$ cat config.mk
export PLATFORM = asap7
export DESIGN_NAME = datamem_arbiter
export DESIGN_NICKNAME = d
export VERILOG_FILES = /design/src/rtl/datamem_arb_pkg.sv /design/src/rtl/datamem_arb_pick.sv /design/src/rtl/datamem_arbiter.sv
export SDC_FILE = /design/constraint.sdc
export NUM_CORES = 1
export LEC_CHECK = 0
export BUFFER_PORTS_ARGS = -buffer_cell BUFx4_ASAP7_75t_R
export CAP_MARGIN = 20
export CORE_UTILIZATION = 30
export CORNER = WC
export DETAILED_ROUTE_END_ITERATION = 8
export PLACE_DENSITY = 0.64
export SLEW_MARGIN = 20
export SYNTH_ARGS = -nofsm -noshare
export SYNTH_HDL_FRONTEND = slang
export SYNTH_SLANG_ARGS = --single-unit
$ cat constraint.sdc
# times in ps, capacitances in fF
create_clock -name clk -period 886 [get_ports clk]
set_input_delay 177.2 -clock clk [delete_from_list [all_inputs] [get_ports clk]]
set_output_delay 177.2 -clock clk [all_outputs]
set_load 5 [all_outputs]
$ cat src/rtl/datamem_arb_pkg.sv
`default_nettype none
// ============================================================================
// Module   : datamem_arb_pkg
// Purpose  : Shared constants for the datamemory two-port arbiter: the
//            sequencer state encoding and the requester port identifiers.
// Ports    : none (package)
// Revision : 1.0 - initial release
// ============================================================================
package datamem_arb_pkg;

    // Sequencer states
    localparam logic [1:0] c_IDLE  = 2'd0;
    localparam logic [1:0] c_ISSUE = 2'd1;
    localparam logic [1:0] c_RESP  = 2'd2;

    // Requester identifiers
    localparam logic c_PORT_CPU = 1'b0;
    localparam logic c_PORT_DBG = 1'b1;

endpackage
`default_nettype wire

$ cat src/rtl/datamem_arb_pick.sv
`default_nettype none
// ============================================================================
// Module   : datamem_arb_pick
// Purpose  : Combinational winner selection between the CPU port (0) and the
//            debug/loader port (1).
//            DATAMEM_ARB_ROUND_ROBIN_EN defined : a tie goes to the port that
//                                                  was not granted last.
//            DATAMEM_ARB_ROUND_ROBIN_EN undefined: port 0 always wins a tie.
// Ports    : req0, req1   - pending requests
//            last         - most recently granted port (round-robin only)
//            grant_valid  - at least one request is pending
//            grant_id     - port that wins this cycle
// Revision : 1.0 - initial release
// ============================================================================
module datamem_arb_pick
    import datamem_arb_pkg::*;
(
    input  logic req0,
    input  logic req1,
    input  logic last,
    output logic grant_valid,
    output logic grant_id
);

    assign grant_valid = req0 | req1;

`ifdef DATAMEM_ARB_ROUND_ROBIN_EN
    always_comb begin
        grant_id = c_PORT_CPU;
        if (req0 && req1) begin
            grant_id = ~last;
        end else if (req1) begin
            grant_id = c_PORT_DBG;
        end
    end
`else
    // Fixed priority has no history; the input is kept so both builds share
    // one port list.
    logic w_unused_last;
    assign w_unused_last = last;

    always_comb begin
        grant_id = c_PORT_CPU;
        if (!req0 && req1) begin
            grant_id = c_PORT_DBG;
        end
    end
`endif

endmodule
`default_nettype wire

$ cat src/rtl/datamem_arbiter.sv
`default_nettype none
// ============================================================================
// Module   : datamem_arbiter
// Purpose  : Shares the single-port datamemory between the CPU load/store
//            path (port 0) and a debug/loader port (port 1). A granted access
//            is driven to memory for exactly one cycle (ISSUE) and completed
//            with a one-cycle ack plus read data in the following cycle.
//            Tie policy is selected by the DATAMEM_ARB_ROUND_ROBIN_EN macro.
// Ports    : clk, reset                    - clock, sync active-high reset
//            req*/we*/addr*/wdata*         - held requests from ports 0/1
//            ack*/rdata*                   - completion pulse and read data
//            address/writeData/MemWrite/MemRead - memory command
//            readData                      - memory read data
// Revision : 1.0 - initial release
// ============================================================================
module datamem_arbiter
    import datamem_arb_pkg::*;
#(
    parameter int ADDRESSWIDTH = 32,
    parameter int WIDTH        = 32
) (
    input  logic                    clk,
    input  logic                    reset,
    input  logic                    req0,
    input  logic                    req1,
    input  logic                    we0,
    input  logic                    we1,
    input  logic [ADDRESSWIDTH-1:0] addr0,
    input  logic [ADDRESSWIDTH-1:0] addr1,
    input  logic [WIDTH-1:0]        wdata0,
    input  logic [WIDTH-1:0]        wdata1,
    output logic                    ack0,
    output logic                    ack1,
    output logic [WIDTH-1:0]        rdata0,
    output logic [WIDTH-1:0]        rdata1,
    output logic [ADDRESSWIDTH-1:0] address,
    output logic [WIDTH-1:0]        writeData,
    output logic                    MemWrite,
    output logic                    MemRead,
    input  logic [WIDTH-1:0]        readData
);

    logic [1:0]              r_state;
    logic [1:0]              w_state_nxt;
    logic                    r_owner;
    logic [ADDRESSWIDTH-1:0] r_address;
    logic [WIDTH-1:0]        r_wdata;
    logic                    r_memwrite;
    logic                    r_memread;

    logic                    w_last;
    logic                    w_grant_valid;
    logic                    w_grant_id;
    logic                    w_sel_we;
    logic [ADDRESSWIDTH-1:0] w_sel_addr;
    logic [WIDTH-1:0]        w_sel_wdata;
    logic                    w_take;

    // A grant is only taken while idle; requests seen in ISSUE/RESP wait.
    assign w_take = (r_state == c_IDLE) && w_grant_valid;

`ifdef DATAMEM_ARB_ROUND_ROBIN_EN
    logic r_last;

    // Reset to port 1 so that port 0 wins the first tie.
    always_ff @(posedge clk) begin
        if (reset) begin
            r_last <= c_PORT_DBG;
        end else if (w_take) begin
            r_last <= w_grant_id;
        end
    end

    assign w_last = r_last;
`else
    assign w_last = c_PORT_DBG;
`endif

    datamem_arb_pick u_pick (
        .req0        (req0),
        .req1        (req1),
        .last        (w_last),
        .grant_valid (w_grant_valid),
        .grant_id    (w_grant_id)
    );

    assign w_sel_we    = (w_grant_id == c_PORT_DBG) ? we1    : we0;
    assign w_sel_addr  = (w_grant_id == c_PORT_DBG) ? addr1  : addr0;
    assign w_sel_wdata = (w_grant_id == c_PORT_DBG) ? wdata1 : wdata0;

    // State register
    always_ff @(posedge clk) begin
        if (reset) begin
            r_state <= c_IDLE;
        end else begin
            r_state <= w_state_nxt;
        end
    end

    // Next-state logic
    always_comb begin
        w_state_nxt = r_state;
        case (r_state)
            c_IDLE:  if (w_grant_valid) w_state_nxt = c_ISSUE;
            c_ISSUE: w_state_nxt = c_RESP;
            default: w_state_nxt = c_IDLE;
        endcase
    end

    // Command registers: the enables are live only during ISSUE, while the
    // address and data keep their last values until the next grant.
    always_ff @(posedge clk) begin
        if (reset) begin
            r_owner    <= c_PORT_CPU;
            r_address  <= '0;
            r_wdata    <= '0;
            r_memwrite <= 1'b0;
            r_memread  <= 1'b0;
        end else if (w_take) begin
            r_owner    <= w_grant_id;
            r_address  <= w_sel_addr;
            r_wdata    <= w_sel_wdata;
            r_memwrite <= w_sel_we;
            r_memread  <= ~w_sel_we;
        end else if (r_state == c_ISSUE) begin
            r_memwrite <= 1'b0;
            r_memread  <= 1'b0;
        end
    end

    assign address   = r_address;
    assign writeData = r_wdata;
    assign MemWrite  = r_memwrite;
    assign MemRead   = r_memread;

    // Output logic: ack and read data go only to the owner, in RESP.
    always_comb begin
        ack0   = 1'b0;
        ack1   = 1'b0;
        rdata0 = '0;
        rdata1 = '0;
        if (r_state == c_RESP) begin
            if (r_owner == c_PORT_DBG) begin
                ack1   = 1'b1;
                rdata1 = readData;
            end else begin
                ack0   = 1'b1;
                rdata0 = readData;
            end
        end
    end

endmodule
`default_nettype wire
# ---- Yosys cells after proc, flatten, opt, wreduce, memory -nomap -nowiden
# Cells that the tools add are included.
dict set report totals {
  output_inout_bits 132
  inputBits 166
  register_bits 69
}
dict set report classes {
  reduce_logical 5
  bitwise 2
  n_mux 17
  n_eq_ne 3
}
# operator n
set ops {}
lappend ops {{$mux 32} 6}
lappend ops {{$mux 1} 9}
lappend ops {{$pmux 2 s2} 1}
lappend ops {{$eq 2x1->1 const B} 1}
lappend ops {{$eq 2x2->1 const B} 1}
lappend ops {{$logic_and 1x1->1} 2}
lappend ops {{$logic_not 2->1} 1}
lappend ops {{$mux 2} 1}
lappend ops {{$ne 2x2->1 const B} 1}
lappend ops {{$reduce_bool 2->1} 1}
lappend ops {{$logic_not 1->1} 1}
lappend ops {{$not 1->1} 1}
lappend ops {{$or 1x1->1} 1}

# ---- Depth between registers and ports, before layout
dict set report depth {
  word_depth 6
  depth_mapped 6
  depth_no_buf 4
}

# ---- Modules after synthesis
# A second synthesis with hierarchy kept.
dict set report unflattened {
  cells_unflattened 452
  hier_area_um2 57.839
}
# module area_each_um2 n_inst cells_per_inst
set modules_own_cells {}
lappend modules_own_cells {datamem_arbiter 57.460 1 449}
lappend modules_own_cells {datamem_arb_pick 0.379 1 3}

# ---- Worst setup path after synthesis
# OpenSTA, ideal clock, no wires.
dict set report synth_path {
  path_kind {register to output}
  start {reg r_state[1]}
  end {out rdata0[12]}
  path_buffers 1
  t_arrival_ps 286.7
  stages_incl_launch_ff 5
  t_required_ps 708.8
  path_slack_ps 422.1
  cell_sequence {DFFHQNx1 INVx1 AND3x1 BUFx2 AND2x2}
}
dict set report synth_between {
  elab_chain_len 2
}
# element line
set synth_lines {}
lappend synth_lines {{start: declaration} datamem_arbiter.sv:43} ;# logic [1:0] r_state;
lappend synth_lines {{start signal: assignment} datamem_arbiter.sv:94} ;# r_state <= c_IDLE;
lappend synth_lines {{start signal: assignment} datamem_arbiter.sv:96} ;# r_state <= w_state_nxt;
lappend synth_lines {{$eq 2x2->1} datamem_arbiter.sv:142} ;# if (r_state == c_RESP) begin
lappend synth_lines {{$mux 32} datamem_arbiter.sv:142}
lappend synth_lines {{end: declaration} datamem_arbiter.sv:34} ;# output logic [WIDTH-1:0] rdata0,
# No other way between the ends.

# ---- Worst setup path in the final report
dict set report layout_path {
  start {reg r_state[1]}
  end {out rdata1[19]}
}
dict set report layout_between {
  elab_chain_len 2
}
# element line
set layout_lines {}
lappend layout_lines {{$eq 2x2->1} datamem_arbiter.sv:142}
lappend layout_lines {{$mux 32} datamem_arbiter.sv:142}
lappend layout_lines {{end: declaration} datamem_arbiter.sv:35} ;# output logic [WIDTH-1:0] rdata1,
# No other way between the ends.

==> impl_results.md <==
* Worst Path Arrival at 446 ps
* Run status: complete, no violations
* Mapped cell area at 59.8 sq um
* Req. time, crit path at 709 ps
* TritonCTS clock tree: done
* WL/cell at 2.06 microns
* Simple-Gate Fraction of Synth Area at 20.4%
* Vias in the first global route at 5,576
* Final WL at 1850 microns
* Largest family of logic cells by synthesized area: compound AO/OA/AOI/OAI gates
* Largest net degree at the start of global routing at 72
* Reg2reg end: MemWrite$_SDFFE_PP0P_
* CTS Buffer Depth at 2
* Max_cap viols at 0
* Final setup TNS at 0 ps
* First-pass GRT wire length at 2850 microns
* Comb power frac at 39.5%
* Share of the synthesized area in the top cell type at 33.7%
* Hold Fails Final Rpt at 0
* Worst reg-to-reg setup slack at 476 ps
* Fin. max-slew vios at 0
* Post-synth cell types at 18
* Final Cycle Share at 70.3%
* Post_cts resized at 0
* Share of cells above drive strength 1 at 56.7%
* Levels on crit path at 5
* Starting density of the core at 30.9%
* I/O pins at 298
* Avg Cell Area, Syn at 0.113 sq um
* Setup repair bufs after CTS at 0
* Gr usage total at 8.50%
* DP HPWL at 1500 microns
* Ant. Diodes at 0
* Mapped Cells at 527
* Syn Nets at 693
* Final Cell Area at 91.3 sq um
* TritonCTS buffer count at 9
* WP buf/inv at 3
* Sequential power share at 39.3%
* Hold buffers post-CTS at 0
* Least-Margin Pin Slew at 238 ps
* H-tree Lvls at 3
* Critical path class: register to output pin
* Crit end category: output pin
* Synth area leader: DFFHQNx1
* Area delta synth->final at 52.7%
* CP Launch Point: r_state[1]$_SDFFE_PP0P_
* Core footprint at 193 sq um
* Final ANT Viol Nets at 0
* Net Sw Frac at 31.9%
* Pwr/cell area at 2510 nW/um^2
* Clock root buffer master: BUFx4
* Crit path max-delay family: buffers and inverters
* Worst r2r src: r_state[0]$_SDFFE_PP0P_
* Worst-path clk slew at 33 ps
* Final setup viols at 0
* Critical path destination: rdata1[19]
* Fillcell total at 1,039
* Most frequent cells after synthesis: DFFHQNx1 (69), INVx1 (69), AND3x1 (67)
* Fraction of registers with async set/reset at 0%
* XOR/XNOR Fraction of Synth Area at 0%
* Hold Path Class: register to register
* Worst Clk Skew at 6.02 ps
* Adder-Cell Fraction of Synth Area at 0%
* RSZ-0062 raised after global routing: no
* Worst path slowest cell: DFFHQNx1
* Setup crit start kind: register
* DRT iter0 DRCs at 79
* Clock Latency Late Sink at 90 ps
* Gr ovfl total at 0
* Final nets at 959
* Crit path cell chain: INVx1 -> AND3x1 -> BUFx2 -> AND2x2 -> BUFx4
* Synth area leaders: DFFHQNx1 (34%), AOI21x1 (13%), OA21x2 (11%)
* Slowest stage delay, CP at 88 ps
* DRC viols at 0
* Die X at 16.1 microns
* Die Ht at 16.1 microns
* Internal power at 155 uW
* Area fraction in compound gates after synthesis at 33.9%
* Synth Register Bits at 69
* Peak VDD IR at 0.742 mV
* Crit-path max FO at 33
* Yosys warns at 1
* Minimum clock period at 623 ps
* First-pass DRT Iterations at 2
* Placed cell area at 89.7 sq um
* Worst Reg-to-Reg Cells at 5
* Clock sink count at 69
* IO Port Bufs at 297
* Commonest register cell after synthesis: DFFHQNx1
* Die area at 260 sq um
* Clock Power Share at 21.3%
* F_max at 1610 MHz
* DR vias at 5,618
* DR vias/cell at 6.25
* Lkg Pwr at 1440 nW
* Gpl congestion at 0.553
* Psw at 73.2 uW
* Relative slew margins at 25.7%
* Sequential area share after synthesis at 33.7%
* Site Rows at 51
[per-stage QoR]
step / power [mW] / utilization [%] / hold WS [ps] / std cells / worst slack [ps]
2_1_floorplan: 0.149 / - / 98.8 / 527 / 422
3_3_place_gp: 0.183 / 46.4 / 103 / 884 / 290
3_5_place_dp: 0.184 / 46.4 / 104 / 884 / 286
4_1_cts: 0.232 / 47.2 / 104 / 899 / 255
5_1_grt: 0.237 / 47.2 / 105 / 899 / 233
6_report: 0.229 / 47.2 / 103 / 899 / 263
[worst min-delay path: stages (launching register included)]
cell      delay (ps)
DFFHQNx1          83
AOI21x1           18
OA21x2            26
[final cells by class]
cell class | instances | area [sq um] | area share [%]
Clock buffer | 15 | 1.62 | 1.77
Inverter | 70 | 3.08 | 3.37
Multi-Input combinational cell | 337 | 32.5 | 35.6
Sequential cell | 69 | 20.1 | 22.0
Tap cell | 102 | 2.97 | 3.26
Timing Repair Buffer | 306 | 31.0 | 34.0
[worst min path at each step]
stage                               start                    endpoint  slack (ps)  cells after the start
5_1_grt         writeData[2]$_SDFFE_PP0P_   writeData[2]$_SDFFE_PP0P_         105                      2
3_3_place_gp    writeData[4]$_SDFFE_PP0P_   writeData[4]$_SDFFE_PP0P_         103                      2
6_report       writeData[25]$_SDFFE_PP0P_  writeData[25]$_SDFFE_PP0P_         103                      2
2_1_floorplan    address[10]$_SDFFE_PP0P_    address[10]$_SDFFE_PP0P_          99                      2
3_5_place_dp     address[12]$_SDFFE_PP0P_    address[12]$_SDFFE_PP0P_         104                      2
4_1_cts        writeData[25]$_SDFFE_PP0P_  writeData[25]$_SDFFE_PP0P_         104                      2
[cell usage in the layout (no fill, tap or decap)]
cell type	instances
OR2x2	1
BUFx2	9
BUFx4f	3
AOI21x1	65
OAI21x1	1
BUFx5	1
NOR2x1	4
BUFx3	1
NAND2x1	2
AO221x1	1
INVx2	1
AND2x4	1
BUFx4	306
DFFHQNx1	69
AO32x1	2
BUFx10	1
AND2x2	64
OA21x2	64
AO21x1	65
AND3x1	67
INVx1	69
[registers in the layout, summed over array words and instances (netlist names)]
register	cells
writeData	32
r_state	2
r_owner	1
address	32
MemWrite	1
MemRead	1
[metal layers]
layer	track usage [%]	routed length, microns	part of all wire (%)
M2	17.9	683	37
M3	15.7	798	43
M4	3.97	234	13
M5	4.31	138	7.4
M6	0	0	0
M7	0	0	0
[power groups by stage]
stage               sequential [mW]  combinational (mW)  clock (mW)
global route                 0.0906              0.0944      0.0521
global placement             0.0926              0.0909           0
floorplan                    0.0921              0.0571           0
finish                       0.0901              0.0905      0.0487
detailed placement           0.0928              0.0912           0
CTS                          0.0902              0.0914      0.0499
[cell families after synthesis]
logic type	Yosys count
compound gates	198
flops	69
simple gates	139
buf+inv	121
Note: power is estimated with default switching activity, not from simulation.
